$ cat src/rtl/fizzbuzz_decoder.sv
// Purpose:      receive-side checker for the FizzBuzz flag stream; acquires the generator phase and rebuilds its counter.
// Latency:      every output is registered and reflects the sample accepted on the previous posedge (1 cycle).
// Backpressure: none; in_valid qualifies samples and cycles without it leave all state untouched.
//
// Ports:
//   clk, reset                  sole clock; synchronous active-high reset
//   in_valid                    qualifies the fizz/buzz/fizzbuzz flag sample of this cycle
//   fizz, buzz, fizzbuzz        received flags
//   locked                      phase acquired and verified
//   count / count_valid         reconstructed counter value of the last reported sample / one-cycle report pulse
//   error                       one-cycle pulse on a mismatch while locked
//   illegal                     one-cycle pulse on a sample with fizzbuzz != (fizz & buzz)
//   err_count                   saturating count of error pulses
module fizzbuzz_decoder #(
   parameter int FIZZ       = 3,
   parameter int BUZZ       = 5,
   parameter int MAX_CYCLES = 100,
   parameter int ERR_W      = 8
) (
   input  logic                          clk,
   input  logic                          reset,
   input  logic                          in_valid,
   input  logic                          fizz,
   input  logic                          buzz,
   input  logic                          fizzbuzz,
   output logic                          locked,
   output logic [$clog2(MAX_CYCLES)-1:0] count,
   output logic                          count_valid,
   output logic                          error,
   output logic                          illegal,
   output logic [ERR_W-1:0]              err_count
);

   localparam int CW = $clog2(MAX_CYCLES);
   localparam int MW = $clog2(MAX_CYCLES + 1);
   // A divisor of 1 needs no phase state, but keep a 1-bit register so widths stay legal.
   localparam int FW = (FIZZ > 1) ? $clog2(FIZZ) : 1;
   localparam int BW = (BUZZ > 1) ? $clog2(BUZZ) : 1;

   localparam logic [CW-1:0]    EXP_LAST   = CW'(MAX_CYCLES - 1);
   localparam logic [CW-1:0]    EXP_ONE    = CW'(1);
   localparam logic [MW-1:0]    MATCH_FULL = MW'(MAX_CYCLES);
   localparam logic [FW-1:0]    F_LAST     = FW'(FIZZ - 1);
   localparam logic [BW-1:0]    B_LAST     = BW'(BUZZ - 1);
   // Phase of value 1 modulo each divisor (0 when the divisor is 1).
   localparam logic [FW-1:0]    F_ONE      = (FIZZ == 1) ? FW'(0) : FW'(1);
   localparam logic [BW-1:0]    B_ONE      = (BUZZ == 1) ? BW'(0) : BW'(1);
   localparam logic [ERR_W-1:0] ERR_MAX    = '1;

   typedef enum logic [1:0] {
      S_HUNT   = 2'd0,
      S_TRACK  = 2'd1,
      S_LOCKED = 2'd2
   } state_t;

   state_t           state_q, state_d;
   logic [CW-1:0]    exp_q, exp_d;
   // exp modulo FIZZ and modulo BUZZ, kept as running counters so no divider is needed.
   logic [FW-1:0]    fph_q, fph_d;
   logic [BW-1:0]    bph_q, bph_d;
   logic [MW-1:0]    match_q, match_d, match_inc;

   logic [CW-1:0]    count_d;
   logic             count_valid_d;
   logic             error_d;
   logic             illegal_d;
   logic [ERR_W-1:0] err_count_d;

   logic             pred_fizz, pred_buzz, hit, anchor, malformed;
   logic             do_adv, do_restart;

   // Prediction for exp, compared against the received flags.
   assign pred_fizz = (fph_q == '0);
   assign pred_buzz = (bph_q == '0);
   assign hit       = (fizz == pred_fizz) && (buzz == pred_buzz) &&
                      (fizzbuzz == (pred_fizz & pred_buzz));
   assign anchor    = fizz & buzz & fizzbuzz;
   assign malformed = fizzbuzz != (fizz & buzz);

   always_comb begin
      state_d       = state_q;
      exp_d         = exp_q;
      fph_d         = fph_q;
      bph_d         = bph_q;
      match_d       = match_q;
      count_d       = count;
      count_valid_d = 1'b0;
      error_d       = 1'b0;
      illegal_d     = 1'b0;
      err_count_d   = err_count;
      do_adv        = 1'b0;
      do_restart    = 1'b0;
      match_inc     = match_q + MW'(1);

      if (in_valid) begin
         illegal_d = malformed;
         case (state_q)
            S_HUNT: begin
               if (anchor) begin
                  state_d    = S_TRACK;
                  do_restart = 1'b1;
               end
            end
            S_TRACK: begin
               if (hit) begin
                  do_adv  = 1'b1;
                  match_d = match_inc;
                  // The MAX_CYCLES-th match is the re-check of value 0 after a full wrap.
                  if (match_inc == MATCH_FULL) begin
                     state_d       = S_LOCKED;
                     count_valid_d = 1'b1;
                     count_d       = exp_q;
                  end
               end else if (anchor) begin
                  do_restart = 1'b1;
               end else begin
                  state_d = S_HUNT;
               end
            end
            S_LOCKED: begin
               if (hit) begin
                  do_adv        = 1'b1;
                  count_valid_d = 1'b1;
                  count_d       = exp_q;
               end else begin
                  error_d = 1'b1;
                  if (err_count != ERR_MAX) begin
                     err_count_d = err_count + ERR_W'(1);
                  end
                  if (anchor) begin
                     state_d    = S_TRACK;
                     do_restart = 1'b1;
                  end else begin
                     state_d = S_HUNT;
                  end
               end
            end
            default: begin
               state_d = S_HUNT;
            end
         endcase
      end

      if (do_restart) begin
         // An anchor is value 0, so the next expected value is 1.
         exp_d   = EXP_ONE;
         fph_d   = F_ONE;
         bph_d   = B_ONE;
         match_d = '0;
      end else if (do_adv) begin
         if (exp_q == EXP_LAST) begin
            // MAX_CYCLES need not be a multiple of either divisor: re-zero the phases on wrap.
            exp_d = '0;
            fph_d = '0;
            bph_d = '0;
         end else begin
            exp_d = exp_q + CW'(1);
            fph_d = (fph_q == F_LAST) ? '0 : fph_q + FW'(1);
            bph_d = (bph_q == B_LAST) ? '0 : bph_q + BW'(1);
         end
      end
   end

   always_ff @(posedge clk) begin
      if (reset) begin
         state_q     <= S_HUNT;
         exp_q       <= '0;
         fph_q       <= '0;
         bph_q       <= '0;
         match_q     <= '0;
         locked      <= 1'b0;
         count       <= '0;
         count_valid <= 1'b0;
         error       <= 1'b0;
         illegal     <= 1'b0;
         err_count   <= '0;
      end else begin
         state_q     <= state_d;
         exp_q       <= exp_d;
         fph_q       <= fph_d;
         bph_q       <= bph_d;
         match_q     <= match_d;
         locked      <= (state_d == S_LOCKED);
         count       <= count_d;
         count_valid <= count_valid_d;
         error       <= error_d;
         illegal     <= illegal_d;
         err_count   <= err_count_d;
      end
   end

endmodule

$ cat config.mk
export PLATFORM = asap7
export DESIGN_NAME = fizzbuzz_decoder
export DESIGN_NICKNAME = d
export VERILOG_FILES = /design/src/rtl/fizzbuzz_decoder.sv
export SDC_FILE = /design/constraint.sdc
export NUM_CORES = 1
export LEC_CHECK = 0
export BUFFER_PORTS_ARGS = -buffer_cell BUFx2_ASAP7_75t_R
export CORE_MARGIN = 1.5
export CORE_UTILIZATION = 50
export CORNER = BC
export DETAILED_ROUTE_END_ITERATION = 16
export GPL_TIMING_DRIVEN = 0
export PLACE_DENSITY_LB_ADDON = 0.3
export SETUP_SLACK_MARGIN = 40.0
export SLEW_MARGIN = 5
export SYNTH_ARGS = -nofsm -noshare
export SYNTH_HDL_FRONTEND = slang
export SYNTH_SLANG_ARGS = --single-unit
$ cat constraint.sdc
# times in ps, capacitances in fF
create_clock -name clk -period 370 [get_ports clk]
set_clock_uncertainty 5 [all_clocks]
set_input_delay 74 -clock clk [delete_from_list [all_inputs] [get_ports clk]]
set_output_delay 74 -clock clk [all_outputs]
set_load 5 [all_outputs]
### Yosys cells after proc, flatten, opt, wreduce, memory -nomap -nowiden

Cells that the tools add are included.

| cells by class | value |
|---|---|
| multiplexer cells | 34 |
| bitwise operators | 6 |
| add/sub/neg operators | 5 |
| reductions and logical operators | 14 |
| equality and inequality tests | 15 |

Operator list:

| kind | count |
|---|---|
| $mux W7 | 4 |
| $mux W1 | 16 |
| $mux W2 | 8 |
| $add A7 B1 Y7 const B | 2 |
| $eq A7 B7 Y1 const B | 2 |
| $pmux W7 S2 | 1 |
| $add A8 B1 Y8 const B | 1 |
| $ne A8 B8 Y1 const B | 1 |
| $eq A2 B2 Y1 const B | 3 |
| $mux W3 | 2 |
| $ne A2 B2 Y1 const B | 3 |
| $pmux W2 S3 | 1 |
| $reduce_or A2 Y1 | 3 |
| $reduce_and A5 Y1 | 1 |
| $logic_not A2 Y1 | 2 |
| $pmux W1 S2 | 2 |
| $reduce_and A4 Y1 | 1 |
| $reduce_bool A2 Y1 | 2 |
| $add A3 B1 Y3 const B | 1 |
| $and A1 B1 Y1 | 3 |
| $eq A1 B1 Y1 | 3 |
| $eq A3 B3 Y1 const B | 1 |
| $logic_not A3 Y1 | 1 |
| $not A1 Y1 | 3 |
| 6 further kinds | 7 |

| storage, ports and cells | value |
|---|---|
| bits in registers | 40 |
| output and inout port bits | 19 |
| word-level logic and storage cells | 88 |

### Longest topological paths before layout

| depth | value |
|---|---|
| depth after elaboration | 9 |
| gate-level depth with buffers | 9 |
| mapped depth without buffers | 6 |

### Worst setup path after synthesis

No wires, ideal clock.

| timing path | value |
|---|---|
| path kind | register to register |
| start | reg bph_q[2] |
| end | reg match_q[4] |
| library setup time | 15.0 ps |
| arrival time | 221.1 ps |
| stages on the path, launching flop included | 9 |
| clock period less this slack | 241.1 ps |
| slack | 128.9 ps |
| cell sequence | DFFHQNx1 -> BUFx6f -> AND5x2 -> XOR2x2 -> OR4x2 -> BUFx4f -> OR3x1 -> XOR2x2 -> AND2x2 |

| between the ends | value |
|---|---|
| word-level cells in the longest chain between the ends | 8 |
| elaborated cells on any way between the ends | 11 |
| classes of those cells | eq/ne: 2; mux: 3; bitwise: 1; reduce/logical: 5 |

RTL lines:

| what | line | RTL |
|---|---|---|
| start, declared | 60 | `logic [BW-1:0] bph_q, bph_d;` |
| start signal, assigned | 181 | `bph_q <= bph_d;` |
| $logic_not A3 Y1 (*) | 74 | `assign pred_buzz = (bph_q == '0);` |
| $and A1 B1 Y1 / $eq A1 B1 Y1 (equally long branches) | 76, 75 |  |
| $eq A1 B1 Y1 / $logic_and A1 B1 Y1 (equally long branches) | 76, 75 |  |
| $logic_and A1 B1 Y1 (*) | 75 | `assign hit = (fizz == pred_fizz) && (buzz == pred_buzz) &&` |
| $mux W1 | 121 | `if (hit) begin` |
| $pmux W1 S2 | 97 | `case (state_q)` |
| $mux W1 | 95 | `if (in_valid) begin` |
| $reduce_or A2 Y1 (no source line) | n/a |  |
| end signal, assigned | 182 | `match_q <= match_d;` |
| end, declared | 61 | `logic [MW-1:0] match_q, match_d, match_inc;` |

Mark *: on every way between the ends. The rest lies on a longest branch, timed or not.
A chain may end at the register's enable or synchronous reset.

### Final worst setup path

| timing path | value |
|---|---|
| start | reg bph_q[0] |
| end | reg exp_q[2] |

| between the ends | value |
|---|---|
| word-level cells in the longest chain between the ends | 8 |
| elaborated cells on any way between the ends | 13 |
| classes of those cells | eq/ne: 2; mux: 6; bitwise: 1; reduce/logical: 4 |

RTL lines:

| what | line | RTL |
|---|---|---|
| $logic_not A3 Y1 (*) | 74 |  |
| $and A1 B1 Y1 / $eq A1 B1 Y1 (equally long branches) | 76, 75 |  |
| $eq A1 B1 Y1 / $logic_and A1 B1 Y1 (equally long branches) | 76, 75 |  |
| $logic_and A1 B1 Y1 (*) | 75 |  |
| $mux W1 | 121 |  |
| $pmux W1 S2 | 97 |  |
| $mux W1 | 95 |  |
| $reduce_or A2 Y1 (no source line) | n/a |  |
| end signal, assigned | 179 | `exp_q <= exp_d;` |
| end, declared | 57 | `logic [CW-1:0] exp_q, exp_d;` |

Marks and branches as above.

==> summary.txt <==
Worst setup path
  – CP Buf/Inv Count: 1
  – Crit Path Class: reg2reg
  – Slowest CP cell: DFFHQNx1
  – Crit path DAT: 282 ps
  – CP Cell Sequence: AND5x2 > XOR2x2 > OR4x2 > MAJx2 > AOI21x1 > BUFx6f > OA21x2
  – Top delay family on crit path: simple AND/OR/NAND/NOR gates
  – CP endpoint kind: flip-flop
  – Slowest stage delay, CP: 56 ps
  – Max FO, Critical Path: 10
  – Worst setup SP type: flip-flop
  – Critical path required time: 397 ps

Synth
  – Post-Syn Area per Cell: 0.128 um2
  – Mapped cell area: 30.3 um2
  – Post-synth top flop: DFFHQNx1
  – Register area share after synthesis: 0.385
  – Synth area leaders: DFFHQNx1 (38%), AND2x2 (5.5%), NAND2x1 (5.5%)
  – Count leader, synth: DFFHQNx1
  – Commonest cells in the netlist: DFFHQNx1 (40), INVx1 (33), AND2x2 (19), NAND2x1 (19), AND3x1 (18)
  – Async SR Flop Fraction: 0
  – Largest area contributor in the netlist: DFFHQNx1
  – Yosys reg bits: 40
  – Synth cell types: 29
  – Syn_nets: 242
  – Count of warnings emitted by yosys: 1
  – Synth Instances: 236
  – Top cell type's share of synthesized area: 0.385

Final layout
  – Share of cells above drive strength 1: 0.391
  – Fill cells: 324
  – Number of antenna diodes: 0
  – Register area: 11.7 um2
  – Multi-input gate area: 15.8 um2
  – Final net count: 271
  – Synth-to-layout area growth: 13.1%

Detailed routing
  – Via Count: 2011
  – Number of DRC violations after detailed-routing iteration 0: 65
  – Wire per inst: 1.46 um
  – Routed WL: 471 um
  – Antenna viol nets, final: 0
  – DR pass1 iterations: 2
  – Post-route DRC: 0
  – Vias per cell: 6.25

Power
  – Peak VDD IR: 2.24 mV
  – PD cells: 8340 mW/mm2
  – Leak pwr: 0.0234 uW
  – Total power: 286 uW

Place
  – RePlAce Congestion: 0.520
  – DP Worst Slack: 104 ps
  – DP HPWL: 354 um
  – Port Buffers: 22

Global route
  – Global route total overflow: 0
  – Vias in the first global route: 1825
  – First-pass GRT wire length: 782 um
  – Gr usage total: 0.0523
  – Largest net degree at the start of global routing: 13

Timing
  – Slew headroom: 0.863
  – Final hold vios: 0
  – Hold_ws: 34.7 ps
  – Post-layout min period: 255 ps
  – Share of the clock period used by the worst path after layout: 0.689
  – Final setup margin: 115 ps
  – Unrepaired setup endpoints after global routing: false
  – Final Setup Violations: 0
  – Worst slew pin tran: 43.7 ps
  – Max Freq: 3920 MHz
  – Total Neg Setup Slack: 0 ps
  – Slew Limit Fails: 0

Floorplanning
  – Die X: 10.8 um
  – Die Area: 116 um2
  – Ports: 25
  – Starting Density: 0.519
  – Row count: 28
  – Chip height: 10.8 um
  – Core area: 58.4 um2

Clock tree
  – Clk slew on worst S/H paths: 28 ps
  – H-Tree Depth: 2
  – Setup Fix Bufs, Post-CTS: 0
  – CTS max path bufs: 2
  – TritonCTS Sinks: 40
  – Num CTS Buffers: 5
  – CTS tree: done
  – Hold_buf cts: 0
  – Cts repair resizes: 0
  – Root Driver: BUFx2
  – Insertion delay to the later sink of the worst-skew pair: 40 ps

Outcome
  – Status: complete, no violations

Run
  – Number of max-cap violations: 0

Hold path
  – HP Class: reg2reg
==> cells by family after synthesis <==
group | Yosys count | share of synthesized area
and+or+nand+nor | 95 | 0.299
DFF | 40 | 0.385
xor gates and xnor gates | 15 | 0.0799
adders and majority gates | 1 | 0.00433
buffers and inverters | 46 | 0.0934
AOI/OAI and AO/OA | 39 | 0.139
==> state kept, by name, indices dropped and copies added, names as in the netlist <==
| signal | count |
|---|---|
| exp_q | 7 |
| state_q | 2 |
| count | 7 |
| match_q | 7 |
| err_count | 8 |
| illegal | 1 |
| count_valid | 1 |
| bph_q | 3 |
| error | 1 |
| fph_q | 2 |
| locked | 1 |
==> routing by layer <==
layer  vias to the layer above  routed length (um)  part of all wire  global-route usage
M1                         846                   -                 -                   -
M2                        1061                 221              0.47               0.129
M3                          88                 203              0.43              0.0938
M4                          16                  37             0.079              0.0177
M5                           0                   8             0.017              0.0154
M6                           0                   0                 0                   0
M7                           -                   0                 0                   0
==> report_power, final <==
| group | total, uW | internal, uW | switching [uW] |
|---|---|---|---|
| clock | 97.2 | 41.5 | 55.6 |
| combinational | 24.0 | 11.5 | 12.4 |
| sequential | 165 | 163 | 1.23 |
| total | 286 | 217 | 69.3 |
==> path summary, 6_finish.rpt <==
| kind | start | end | slack, ps | cells past startpoint |
|---|---|---|---|---|
| setup reg to reg | bph_q[0] | exp_q[2] | 115 | 7 |
| hold / removal | err_count[7] | err_count[7] | 35 | 1 |
| hold reg to reg | err_count[7] | err_count[7] | 35 | 1 |
| setup / recovery | bph_q[0] | exp_q[2] | 115 | 7 |
==> placed cells by master, fill, tap and decap left out, types with 2 or more instances in the layout <==
cell / count
DFFHQNx1: 40
INVx1: 33
BUFx2: 33
NAND2x1: 19
AND2x2: 19
AND3x1: 18
OA21x2: 12
AND4x1: 10
OA211x2: 10
AO21x1: 8
XOR2x2: 7
NOR2x1: 7
XNOR2x2: 7
OR3x1: 7
BUFx6f: 5
OR5x1: 5
OAI21x1: 4
OR4x1: 3
AOI21x1: 3
NAND3x1: 2
BUFx3: 2
AO221x1: 2
OR2x2: 2
==> cell type report <==
cell class | instances | area share
multi-input combinational | 150 | 0.461
sequential | 40 | 0.340
tap | 56 | 0.0476
timing repair buffer | 22 | 0.0468
inverter | 33 | 0.0421
buffer | 13 | 0.0404
clock buffer | 7 | 0.0196
clock inverter | 1 | 0.00213
==> through the flow <==
step,util,std cells,area (um2)
6_report,0.587,322,34.3
3_3_place_gp,0.574,314,33.5
5_1_grt,0.587,322,34.3
4_1_cts,0.587,322,34.3
3_5_place_dp,0.574,314,33.5
2_1_floorplan,-,236,30.3
Note: power is estimated with default switching activity, not from simulation.
